===== src/rtl/cs_loader.sv =====
// cs_loader: copies the microcode EPROM into the control-store RAM after
// reset, optionally reads every word back and compares it, and then raises
// cs_ready to hand the control store to the microsequencer.
module cs_loader #(
  parameter int ADDR_WIDTH   = 8,
  parameter int DATA_WIDTH   = 64,
  parameter int READ_LATENCY = 1,
  parameter bit VERIFY       = 1'b1,
  parameter bit AUTO_START   = 1'b1
) (
  input  logic                  clk,
  input  logic                  reset,
  input  logic                  start,
  output logic [ADDR_WIDTH-1:0] rom_addr,
  input  logic [DATA_WIDTH-1:0] rom_data,
  output logic [ADDR_WIDTH-1:0] ram_addr,
  output logic [DATA_WIDTH-1:0] ram_wdata,
  output logic                  cs_ram__w,
  input  logic [DATA_WIDTH-1:0] ram_rdata,
  output logic                  busy,
  output logic                  cs_ready,
  output logic                  verify_error,
  output logic [ADDR_WIDTH-1:0] error_addr
);

  localparam logic [3:0] S_IDLE   = 4'd0;
  localparam logic [3:0] S_FETCH  = 4'd1;
  localparam logic [3:0] S_SETUP  = 4'd2;
  localparam logic [3:0] S_STROBE = 4'd3;
  localparam logic [3:0] S_HOLD   = 4'd4;
  localparam logic [3:0] S_VFETCH = 4'd5;
  localparam logic [3:0] S_VCMP   = 4'd6;
  localparam logic [3:0] S_DONE   = 4'd7;
  localparam logic [3:0] S_FAIL   = 4'd8;

  // Wait counter only has to reach READ_LATENCY-1.
  localparam int LAT_W = (READ_LATENCY > 1) ? $clog2(READ_LATENCY) : 1;
  localparam logic [LAT_W-1:0]      LAT_LAST = LAT_W'(READ_LATENCY - 1);
  localparam logic [ADDR_WIDTH-1:0] LAST_IDX = '1;

  logic [3:0]            state;
  logic [3:0]            state_nxt;
  logic [ADDR_WIDTH-1:0] idx;
  logic [LAT_W-1:0]      lat_cnt;
  logic                  lat_done;
  logic                  last;
  logic                  rd_match;

  assign lat_done = (lat_cnt == LAT_LAST);
  assign last     = (idx == LAST_IDX);
  assign rd_match = (rom_data == ram_rdata);

  // Both address buses follow the word index; it is a register, so they are too.
  assign rom_addr = idx;
  assign ram_addr = idx;

  // Next-state decode for the load / verify sequence.
  always_comb begin
    // NOTE: default first so every path assigns state_nxt and no latch is inferred.
    state_nxt = state;
    case (state)
      S_IDLE:   if (AUTO_START || start) state_nxt = S_FETCH;
      S_FETCH:  if (lat_done) state_nxt = S_SETUP;
      S_SETUP:  state_nxt = S_STROBE;
      S_STROBE: state_nxt = S_HOLD;
      S_HOLD: begin
        if (!last)       state_nxt = S_FETCH;
        else if (VERIFY) state_nxt = S_VFETCH;
        else             state_nxt = S_DONE;
      end
      S_VFETCH: if (lat_done) state_nxt = S_VCMP;
      S_VCMP: begin
        if (!rd_match) state_nxt = S_FAIL;
        else if (last) state_nxt = S_DONE;
        else           state_nxt = S_VFETCH;
      end
      S_DONE, S_FAIL: if (start) state_nxt = S_FETCH;
      default: state_nxt = S_IDLE;
    endcase
  end

  // State, index, datapath and registered outputs (decoded from next state).
  always_ff @(posedge clk) begin
    if (reset) begin
      state        <= S_IDLE;
      idx          <= '0;
      lat_cnt      <= '0;
      ram_wdata    <= '0;
      cs_ram__w    <= 1'b1;
      busy         <= 1'b0;
      cs_ready     <= 1'b0;
      verify_error <= 1'b0;
      error_addr   <= '0;
    end else begin
      // NOTE: non-blocking assignments so every register samples pre-edge values.
      state     <= state_nxt;
      busy      <= (state_nxt != S_IDLE) && (state_nxt != S_DONE) && (state_nxt != S_FAIL);
      cs_ram__w <= (state_nxt != S_STROBE);
      cs_ready  <= (state_nxt == S_DONE);
      lat_cnt   <= (state_nxt == state) ? lat_cnt + LAT_W'(1) : '0;

      case (state)
        S_IDLE, S_DONE, S_FAIL: begin
          if (state_nxt == S_FETCH) begin
            idx          <= '0;
            verify_error <= 1'b0;
            error_addr   <= '0;
          end
        end
        S_FETCH: if (lat_done) ram_wdata <= rom_data;
        S_HOLD:  idx <= last ? '0 : idx + ADDR_WIDTH'(1);
        S_VCMP: begin
          if (!rd_match) begin
            verify_error <= 1'b1;
            error_addr   <= idx;
          end else if (!last) begin
            idx <= idx + ADDR_WIDTH'(1);
          end
        end
        default: ;
      endcase
    end
  end

endmodule


===== config.mk =====
export PLATFORM = ihp-sg13g2
export DESIGN_NAME = cs_loader
export DESIGN_NICKNAME = d
export VERILOG_FILES = /design/src/rtl/cs_loader.sv
export SDC_FILE = /design/constraint.sdc
export NUM_CORES = 1
export LEC_CHECK = 0
export BUFFER_PORTS_ARGS = -buffer_cell sg13g2_buf_2
export CAP_MARGIN = 20
export CORE_UTILIZATION = 34
export CTS_CLUSTER_SIZE = 4
export DETAILED_ROUTE_END_ITERATION = 6
export GPL_TIMING_DRIVEN = 0
export SETUP_SLACK_MARGIN = 0.3
export SYNTH_ARGS = -nofsm -noshare
export SYNTH_HDL_FRONTEND = slang
export SYNTH_SLANG_ARGS = --single-unit

===== constraint.sdc =====
create_clock -name clk -period 4.5 [get_ports clk]
set_clock_uncertainty 0.15 [all_clocks]
set_input_delay 0.45 -clock clk [delete_from_list [all_inputs] [get_ports clk]]
set_output_delay 0.45 -clock clk [all_outputs]
set_load 0.01 [all_outputs]

==> results of run 1 <==
-- power by group through the flow --
stage	logic, uW	registers [uW]	clock network [uW]
after floorplan	154	1180	0
after global placement	311	1170	0
after detailed placement	329	1180	0
after CTS	331	1170	802
after global routing	366	1170	833
final	329	1170	788
-- sequential cells by signal, summed over array words and instances, names as in the netlist --
signal	cells
error_addr	8
state	4
lat_cnt	1
ram_addr	8
busy	1
ram_wdata	64
verify_error	1
cs_ready	1
cs_ram__w	1
-- worst reg2reg max path, delay by kind of cell (launching register included) --
| kind | cells | stage delay, ns |
|---|---|---|
| buffers and inverters | 7 | 1.09 |
| and+or+nand+nor | 3 | 0.36 |
| DFF | 1 | 0.19 |
| AOI/OAI and AO/OA | 1 | 0.09 |
-- cell usage after synthesis, drive strengths merged --
cell type	instances	area (um2)
mux2	1	18.14
nand2b	8	72.58
buf	48	419.1
a22oi	6	65.09
a21oi	87	789.3
o21ai	4	36.29
inv	8	45.36
xnor2	64	929.0
a221oi	3	43.55
dfrbpq	89	4360
nor2	7	50.80
or4	4	58.06
tiehi	1	7.258
nor3	12	116.1
a21o	8	101.6
and3	1	12.70
nand3b	2	25.40
nor2b	2	18.14
nand2	153	1110
nand3	17	154.2
nand4	19	206.8
nor4	10	130.6
or2	8	72.58
and2	2	18.14
-- cell type report --
cell class                      count  area, um2
Clock buffer                       17      749.3
Inverter                            8      45.36
Sequential cell                    89       4360
Clock inverter                      7      38.10
Timing Repair Buffer              251       2221
Fill cell                        1529      13020
Tie cell                           89      645.9
Buffer                             48      419.1
Multi-Input combinational cell    418       4030
-- worst paths after layout --
path | end | depth (start not counted)
setup / recovery | error_addr[2]$_SDFFE_PP0P_ | 12
hold / removal | ram_wdata[47]$_SDFFE_PP0P_ | 2
setup reg to reg | ram_wdata[53]$_SDFFE_PP0P_ | 11
hold reg to reg | ram_wdata[47]$_SDFFE_PP0P_ | 2
-- cells by family (layout without fill, tap and decap cells) --
group | after synthesis | count (layout) | synth area share, %
compound gates | 108 | 108 | 11.69
simple gates | 245 | 245 | 23.10
xor+xnor | 64 | 64 | 10.48
other cells | 1 | 89 | 0.08190
buf+inv | 56 | 331 | 5.242
mux | 1 | 1 | 0.2048
flops | 89 | 89 | 49.20
-- per-layer routing --
metal   wire [um]  track usage, %
Metal3      11920           14.73
Metal2      13030           21.41
Metal5          0               0
Metal4        705          0.1263
-- stage by stage --
stage	hold slack (ns)	cell area [um2]	instances	util (%)	setup slack, ns
global placement	0.1360	11500	872	45.03	2.076
global route	0.1581	12510	927	49.00	2.023
floorplan	0.1529	9500	652	-	2.683
detailed placement	0.1361	11720	903	45.91	1.824
CTS	0.1442	12510	927	49.00	2.142
finish	0.1430	12510	927	49.00	2.211
==> reports/metrics.yaml, run 1 <==
crit_path_cell_trace: "buf_2, xnor2_1, nand4_1, nor4_1, nand4_1, buf_4, a221oi_1, buf_4, buf_8, buf_1, nand3_1, a21oi_1"
initial_core_util_pct: 34.71
power_uw: 2282
cts.clk_slew.worst_paths_ns: 0.03
cts_setup_buffers: 0
portBuffers: 220
hpwl_um: 21600
path_class: "input port to flop"
drc: 0
die_h_um: 196.4
hold_class: "flop to flop"
yosys_warnings: 1
taps: 0
critPathBufInv: 5
grt_pass1_vias: 5216
grt_overflow_total: 0
first_pass_iters: 4
final_cell_mix: "buf_2 (229), nand2_1 (153), dfrbpq_1 (89), tiehi (89), a21oi_1 (87)"
post-route-period-util_pct: 50.87
ctsResizeCount: 0
coreArea_mm2: 0.02553
p_switching_uw: 460.7
drtIter0Drc: 197
p_int_uw: 1820
syn_area_per_cell_um2: 15.71
status: "finished with violations"
crit_start: "rom_data[35]"
r2r-start: "state[1]$_SDFF_PP0_"
slew_viol_final: 0
gp_congestion: 0.5611
worstSetupStartpointType: "input port"
pwr-share-seq_pct: 51.1
drv_fanout: 1
avgViaCountPerCell: 5.258
max_clock_freq_mhz: 436.9
rows: 42
clkLatencyLatePin_ns: 0.30
combPwrFrac_pct: 14.4
period_minus_slack_ns: 2.289
antenna_found_initial: 0
crit_required_ns: 4.52
wl_um: 25660
cts.sinks: 89
dieWidth_um: 196.4
antenna_cells: 0
hold_viol: 0
syn2layout_area_growth_pct: 41.16
maxCapViolations: 0
violations: "max-fanout violations"
antenna_left: 0
ir_worst_vdd_v: 0.007279
setup-violations-final: 0
worst_slew_pin_slew_ns: 0.2997
rsz0062_at_grt: "false"
relSlewSlack_pct: 88.05
nets: 1053
crit_path_max_fanout: 8
cpMaxStageDelayCell: "nor4_1"
swShare_pct: 20.19
cts_tree: "done"
netlist_instances: 564
drive_gt1_share_pct: 27.51
critical_path.top_delay_family: "simple AND/OR/NAND/NOR gates"
netlist_area_mm2: 0.008862
arrival_ns: 2.31
num_vias: 4874
critPathCaptureType: "flop"
ys_seq_area_share_pct: 49.20
p_clk_share_pct: 34.5
htree_levels: 4
ys_ff_latch: 89
critPathMaxStageDelay_ns: 0.29
tns_ns: 0
wl_per_cell_um: 27.68
cts_buffers: 17
grt_usage_pct: 8.893
regToRegSetupSlack_ns: 2.48
clock_tree.root_cell: "buf_8"
clockBufferDepth: 2
pin_count: 223
grt_max_degree: 17
postCtsHoldBufs: 0
yosysUniqueCellTypes: 30
die-area_mm2: 0.03859
grt_pass1_wl_um: 37820
layout_commonest_cell: "buf_2"
p_leak_uw: 0.8786
min_from: "ram_wdata[47]$_SDFFE_PP0P_"
powerDensity_mw_per_mm2: 182.4
Power figures use the tool's default switching activity.
==> run 2, diff against run 1 <==
==> constraint.sdc (replaced) <==
create_clock -name clk -period 1.95 [get_ports clk]
set_clock_uncertainty 0.15 [all_clocks]
set_input_delay 0.195 -clock clk [delete_from_list [all_inputs] [get_ports clk]]
set_output_delay 0.195 -clock clk [all_outputs]
set_load 0.01 [all_outputs]
==> reports/metrics.yaml, run 2 (synthesis gave the netlist of run 1 again) <==
rows: 42
first_pass_iters: 4
worstSetupEndpoint: "error_addr[0]$_SDFFE_PP0P_"
cts.clk_slew.worst_paths_ns: 0.03
regMostFlops: "ram_wdata"
drc: 0
drv_fanout: 1
worstSetupStartpointType: "input port"
violations: "max-fanout violations"
setup-violations-final: 0
cts.sinks: 89
initial_core_util_pct: 34.71
pin_count: 223
avgViaCountPerCell: 5.259
antenna_left: 0
wl_metal2_um: 14390
crit_required_ns: 1.97
final_cell_mix: "buf_2 (236), nand2_1 (150), dfrbpq_1 (89), tiehi (89), a21oi_1 (85)"
critPathCaptureType: "flop"
min_from: "start"
antenna_cells: 0
die_h_um: 196.4
critical_path.top_delay_family: "simple AND/OR/NAND/NOR gates"
grt_pass1_wl_um: 40640
fillCellCount: 1448
htree_levels: 4
coreArea_mm2: 0.02553
clkLatencyLatePin_ns: 0.30
gp_congestion: 0.5611
worst_slew_pin_slew_ns: 0.2722
dieWidth_um: 196.4
dr_wl_metal4_um: 739
grt_overflow_total: 0
path_class: "input port to flop"
taps: 0
num_vias: 5259
antenna_found_initial: 0
grt_usage_pct: 9.480
syn2layout_area_growth_pct: 58.25
hpwl_um: 21600
ir_worst_vdd_v: 0.01778
slew_viol_final: 0
cts_buffers: 17
cpMaxStageDelayCell: "nand4_1"
critPathBufInv: 5
crit_start: "rom_data[15]"
rsz0062_at_grt: "true"
portBuffers: 220
hold_class: "input port to flop"
clock_tree.root_cell: "buf_8"
grt_max_degree: 17
crit_cells: 12
reg2reg_to: "ram_addr[0]$_SDFFE_PP0P_"
r2r-start: "state[3]$_SDFF_PP0_"
status: "finished with violations"
arrival_ns: 1.76
ff_latch_area_mm2: 0.004360
relSlewSlack_pct: 89.14
critPathMaxStageDelay_ns: 0.22
period_minus_slack_ns: 1.738
maxCapViolations: 0
hold_viol: 0
wl_per_cell_um: 27.48
drive_gt1_share_pct: 29.60
multi_input_area_mm2: 0.004084
wl_um: 27480
layout_commonest_cell: "buf_2"
clockBufferDepth: 2
regToRegSetupSlack_ns: 0.21
post-route-period-util_pct: 89.12
crit_path_max_fanout: 6
rr_worst_depth: 13
grt_pass1_vias: 5582
nets: 1126
tns_ns: 0
largest_register_ffs: 64
power_uw: 5462
p_leak_uw: 0.8173
wl_metal3_um: 12330
powerDensity_mw_per_mm2: 389.5
cts_tree: "done"
max_clock_freq_mhz: 575.5
crit_path_cell_trace: "buf_2, xnor2_1, nand4_1, nor4_2, nand4_1, buf_4, a221oi_1, buf_4, buf_1, buf_8, or4_1, a21oi_1"
drtIter0Drc: 199
die-area_mm2: 0.03859
fin_hold_ws_ns: 0.04320
==> run 2: changes by cell type in the layout (fill, tap and decap cells not counted), sizes merged <==
cell,previous run,this run
dlygate4sd3,0,64
buf,316,325
==> run 2: per-layer routing <==
layer   GRT usage, %  up-vias  share of wire (%)
Metal1             -     2744                  -
Metal2         23.42     2422                 52
Metal4        0.3101        2                2.7
Metal5             0        -              0.080
Metal3         15.11       91                 45
==> run 2: cell type report <==
cell class	instances	area share, %
Inverter	8	0.3493
Clock buffer	17	5.344
Timing Repair Buffer	324	26.07
Clock inverter	7	0.2717
Buffer	48	3.144
Multi-Input combinational cell	418	29.12
Sequential cell	89	31.09
Tie cell	89	4.606
==> run 2: repair_timing <==
action | 4_1_cts | 5_1_grt
pin swaps | 27 | 14
hold buffers | 64 | 0
setup buffers | 5 | 4
setup endpoints to repair | 78 | 74
endpoints found under the hold margin | 64 | 0
resized for setup | 51 | 23
==> run 2: where the power goes <==
| group | switching (uW) | total [uW] | internal, uW |
|---|---|---|---|
| sequential | 44.3 | 2690 | 2650 |
| combinational | 479 | 951 | 473 |
| clock | 581 | 1820 | 1240 |
| total | 1100 | 5460 | 4360 |
==> run 2: stage by stage <==
stage	utilization (%)	std cells	cell area [um2]	setup WS (ns)
4_1_cts	54.24	996	13850	0.1844
2_1_floorplan	-	652	9500	0.3880
3_3_place_gp	45.03	872	11500	-0.2188
3_5_place_dp	45.91	903	11720	-0.4711
6_report	54.93	1000	14020	0.2123
5_1_grt	54.93	1000	14020	0.1202
==> run 2: worst min-delay path by stage <==
| stage | to | slack (ns) | cells after the start |
|---|---|---|---|
| after floorplan | ram_wdata[0]$_SDFFE_PP0P_ | 0.15 | 2 |
| after global placement | ram_wdata[52]$_SDFFE_PP0P_ | 0.14 | 2 |
| after detailed placement | ram_wdata[47]$_SDFFE_PP0P_ | 0.14 | 2 |
| after CTS | verify_error$_SDFFE_PP0P_ | 0.02 | 4 |
| after global routing | verify_error$_SDFFE_PP0P_ | 0.04 | 4 |
| final | verify_error$_SDFFE_PP0P_ | 0.04 | 4 |
==> run 2: worst register-to-register path, stage by stage, from the launching register on <==
cell and delay [ns]:
dfrbpq_1 0.17, buf_4 0.07, buf_2 0.11, nor2b_2 0.08
nand2b_1 0.08, buf_4 0.11, nor2_1 0.09, buf_2 0.12
buf_2 0.14, a221oi_1 0.11, buf_2 0.13, buf_1 0.08
nand2b_1 0.08, a21oi_1 0.08
==> run 3, diff against run 2 <==
--- a/config.mk
+++ b/config.mk
@@ -7,11 +7,13 @@
 export LEC_CHECK = 0
 export BUFFER_PORTS_ARGS = -buffer_cell sg13g2_buf_2
 export CAP_MARGIN = 20
-export CORE_UTILIZATION = 34
+export CORE_MARGIN = 25
+export CORE_UTILIZATION = 45
 export CTS_CLUSTER_SIZE = 4
 export DETAILED_ROUTE_END_ITERATION = 6
 export GPL_TIMING_DRIVEN = 0
-export SETUP_SLACK_MARGIN = 0.3
+export PLACE_DENSITY = 0.78
+export SETUP_SLACK_MARGIN = 0.5
 export SYNTH_ARGS = -nofsm -noshare
 export SYNTH_HDL_FRONTEND = slang
 export SYNTH_SLANG_ARGS = --single-unit
==> reports/metrics.yaml, run 3 (synthesis gave the netlist of run 1 again) <==
clock_tree.root_cell: "buf_8"
hold_viol: 0
grt_usage_pct: 10.92
antenna_found_initial: 0
relSlewSlack_pct: 88.52
fillCellCount: 707
post-place-cells: 903
drc: 0
drive_gt1_share_pct: 36.52
pwr-share-seq_pct: 47.0
status: "finished with violations"
syn2layout_area_growth_pct: 68.02
worstSetupStartpointType: "input port"
antenna_cells: 0
crit_path_max_fanout: 8
p_switching_uw: 1211
grt_max_degree: 17
htree_levels: 4
rows: 36
nets: 1142
cts_tree: "done"
die-area_mm2: 0.03623
wl_metal3_um: 13120
num_vias: 5665
violations: "max-fanout violations"
setup-violations-final: 0
p_clk_share_pct: 31.9
clkLatencyLatePin_ns: 0.29
clockBufferDepth: 2
combPwrFrac_pct: 21.0
top_layer: "Metal5"
regMostFlops: "ram_wdata"
critPathBufInv: 5
avgViaCountPerCell: 5.576
worst_slew_pin_slew_ns: 0.2879
pin_count: 223
cts.clk_slew.worst_paths_ns: 0.03
critPathCaptureType: "flop"
drtIter0Drc: 388
coreArea_mm2: 0.01901
critical_path.top_delay_family: "simple AND/OR/NAND/NOR gates"
maxCapViolations: 0
dr_wl_metal4_um: 1575
swShare_pct: 21.11
die_h_um: 190.3
critPathMaxStageDelay_ns: 0.29
cts.sinks: 89
wl_um: 31360
period_minus_slack_ns: 1.701
drv_fanout: 1
grt_overflow_total: 0
slew_viol_final: 0
hpwl_um: 22960
fin_hold_ws_ns: 0.02405
post-route-period-util_pct: 87.21
grt_pass1_vias: 5554
ir_worst_vdd_v: 0.004608
largest_register_ffs: 64
p_leak_uw: 0.4143
wl_per_cell_um: 30.87
cpMaxStageDelayCell: "nand4_1"
p_int_uw: 4527
first_pass_iters: 4
crit_required_ns: 1.96
final_cell_mix: "buf_2 (231), nand2_1 (118), tiehi (89)"
cts_buffers: 17
grt_pass1_wl_um: 43450
rsz0062_at_grt: "true"
powerDensity_mw_per_mm2: 385.4
wl_metal2_um: 16550
antenna_left: 0
dieWidth_um: 190.3
initial_core_util_pct: 46.62
max_clock_freq_mhz: 588.1
arrival_ns: 1.71
hold_class: "input port to flop"
fin_cells: 1016
taps: 0
path_class: "input port to flop"
gp_congestion: 0.6253
portBuffers: 220
crit_path_cell_trace: "buf_16, xnor2_1, nand4_1, nor4_2, nand4_1, buf_4, a221oi_1, buf_4, buf_8, buf_16, nand3_1, a21oi_1"
layout_commonest_cell: "buf_2"
[run 3: cell types whose count changed in the layout (fill, tap and decap cells not counted), sizes merged]
cell	change
buf	+16
[run 3: final timing paths]
check	startpoint	end	slack, ns	cells past startpoint
max	ram_rdata[30]	error_addr[2]$_SDFFE_PP0P_	0.25	12
min	reset	lat_cnt$_SDFF_PP0_	0.02	4
max reg2reg	state[3]$_SDFF_PP0_	ram_addr[2]$_SDFFE_PP0P_	0.32	10
min reg2reg	ram_wdata[54]$_SDFFE_PP0P_	ram_wdata[54]$_SDFFE_PP0P_	0.15	2
[run 3: area by class of cell]
class                           instances  area, um2  area share [%]
Clock buffer                           17      749.3           5.033
Multi-Input combinational cell        418       4355           29.25
Buffer                                 48      718.5           4.826
Tie cell                               89      645.9           4.338
Sequential cell                        89       4367           29.33
Clock inverter                          7      38.10          0.2559
Timing Repair Buffer                  340       3959           26.59
Inverter                                8      56.25          0.3778
[run 3: what timing repair did]
item / CTS / global route
pin swaps: 32 / 18
endpoints found under the hold margin: 64 / 0
gates resized for setup: 87 / 101
hold buffers: 64 / 0
setup buffers: 9 / 16
endpoints found under the setup margin: 87 / 77
[run 3: per-stage QoR]
stage | total power (uW) | instance area (um2) | setup TNS, ns | setup WS, ns | utilization [%]
3_3_place_gp | 3417 | 11500 | -1.136 | -0.1223 | 60.48
3_5_place_dp | 3471 | 11720 | -2.189 | -0.3082 | 61.66
6_report | 5739 | 14890 | 0 | 0.2495 | 78.33
5_1_grt | 5899 | 14890 | 0 | 0.1917 | 78.33
4_1_cts | 5517 | 14130 | 0 | 0.2903 | 74.35
2_1_floorplan | 3086 | 9500 | 0 | 0.3934 | -
[run 3: power by group through the flow]
stage                     Combinational, uW  Sequential [uW]  Clock [uW]
after global routing                   1280             2710        1910
after CTS                               985             2690        1840
after global placement                  711             2710           0
after detailed placement                760             2710           0
final                                  1210             2700        1830
after floorplan                         356             2730           0
[run 3: routing by layer]
layer / vias up / global-route usage [%]
Metal2: 2640 / 28.27
Metal1: 2775 / -
Metal3: 240 / 16.58
Metal4: 10 / 0.1350
Metal5: - / 0
[run 3: worst reg2reg max path: stages (launching register included)]
cell	delay, ns
dfrbpq_1	0.18
buf_4	0.10
buf_8	0.09
nand2b_2	0.10
nor3_1	0.05
nor3_2	0.12
nand3_1	0.17
a221oi_1	0.17
buf_2	0.15
mux2_1	0.17
a21oi_1	0.06
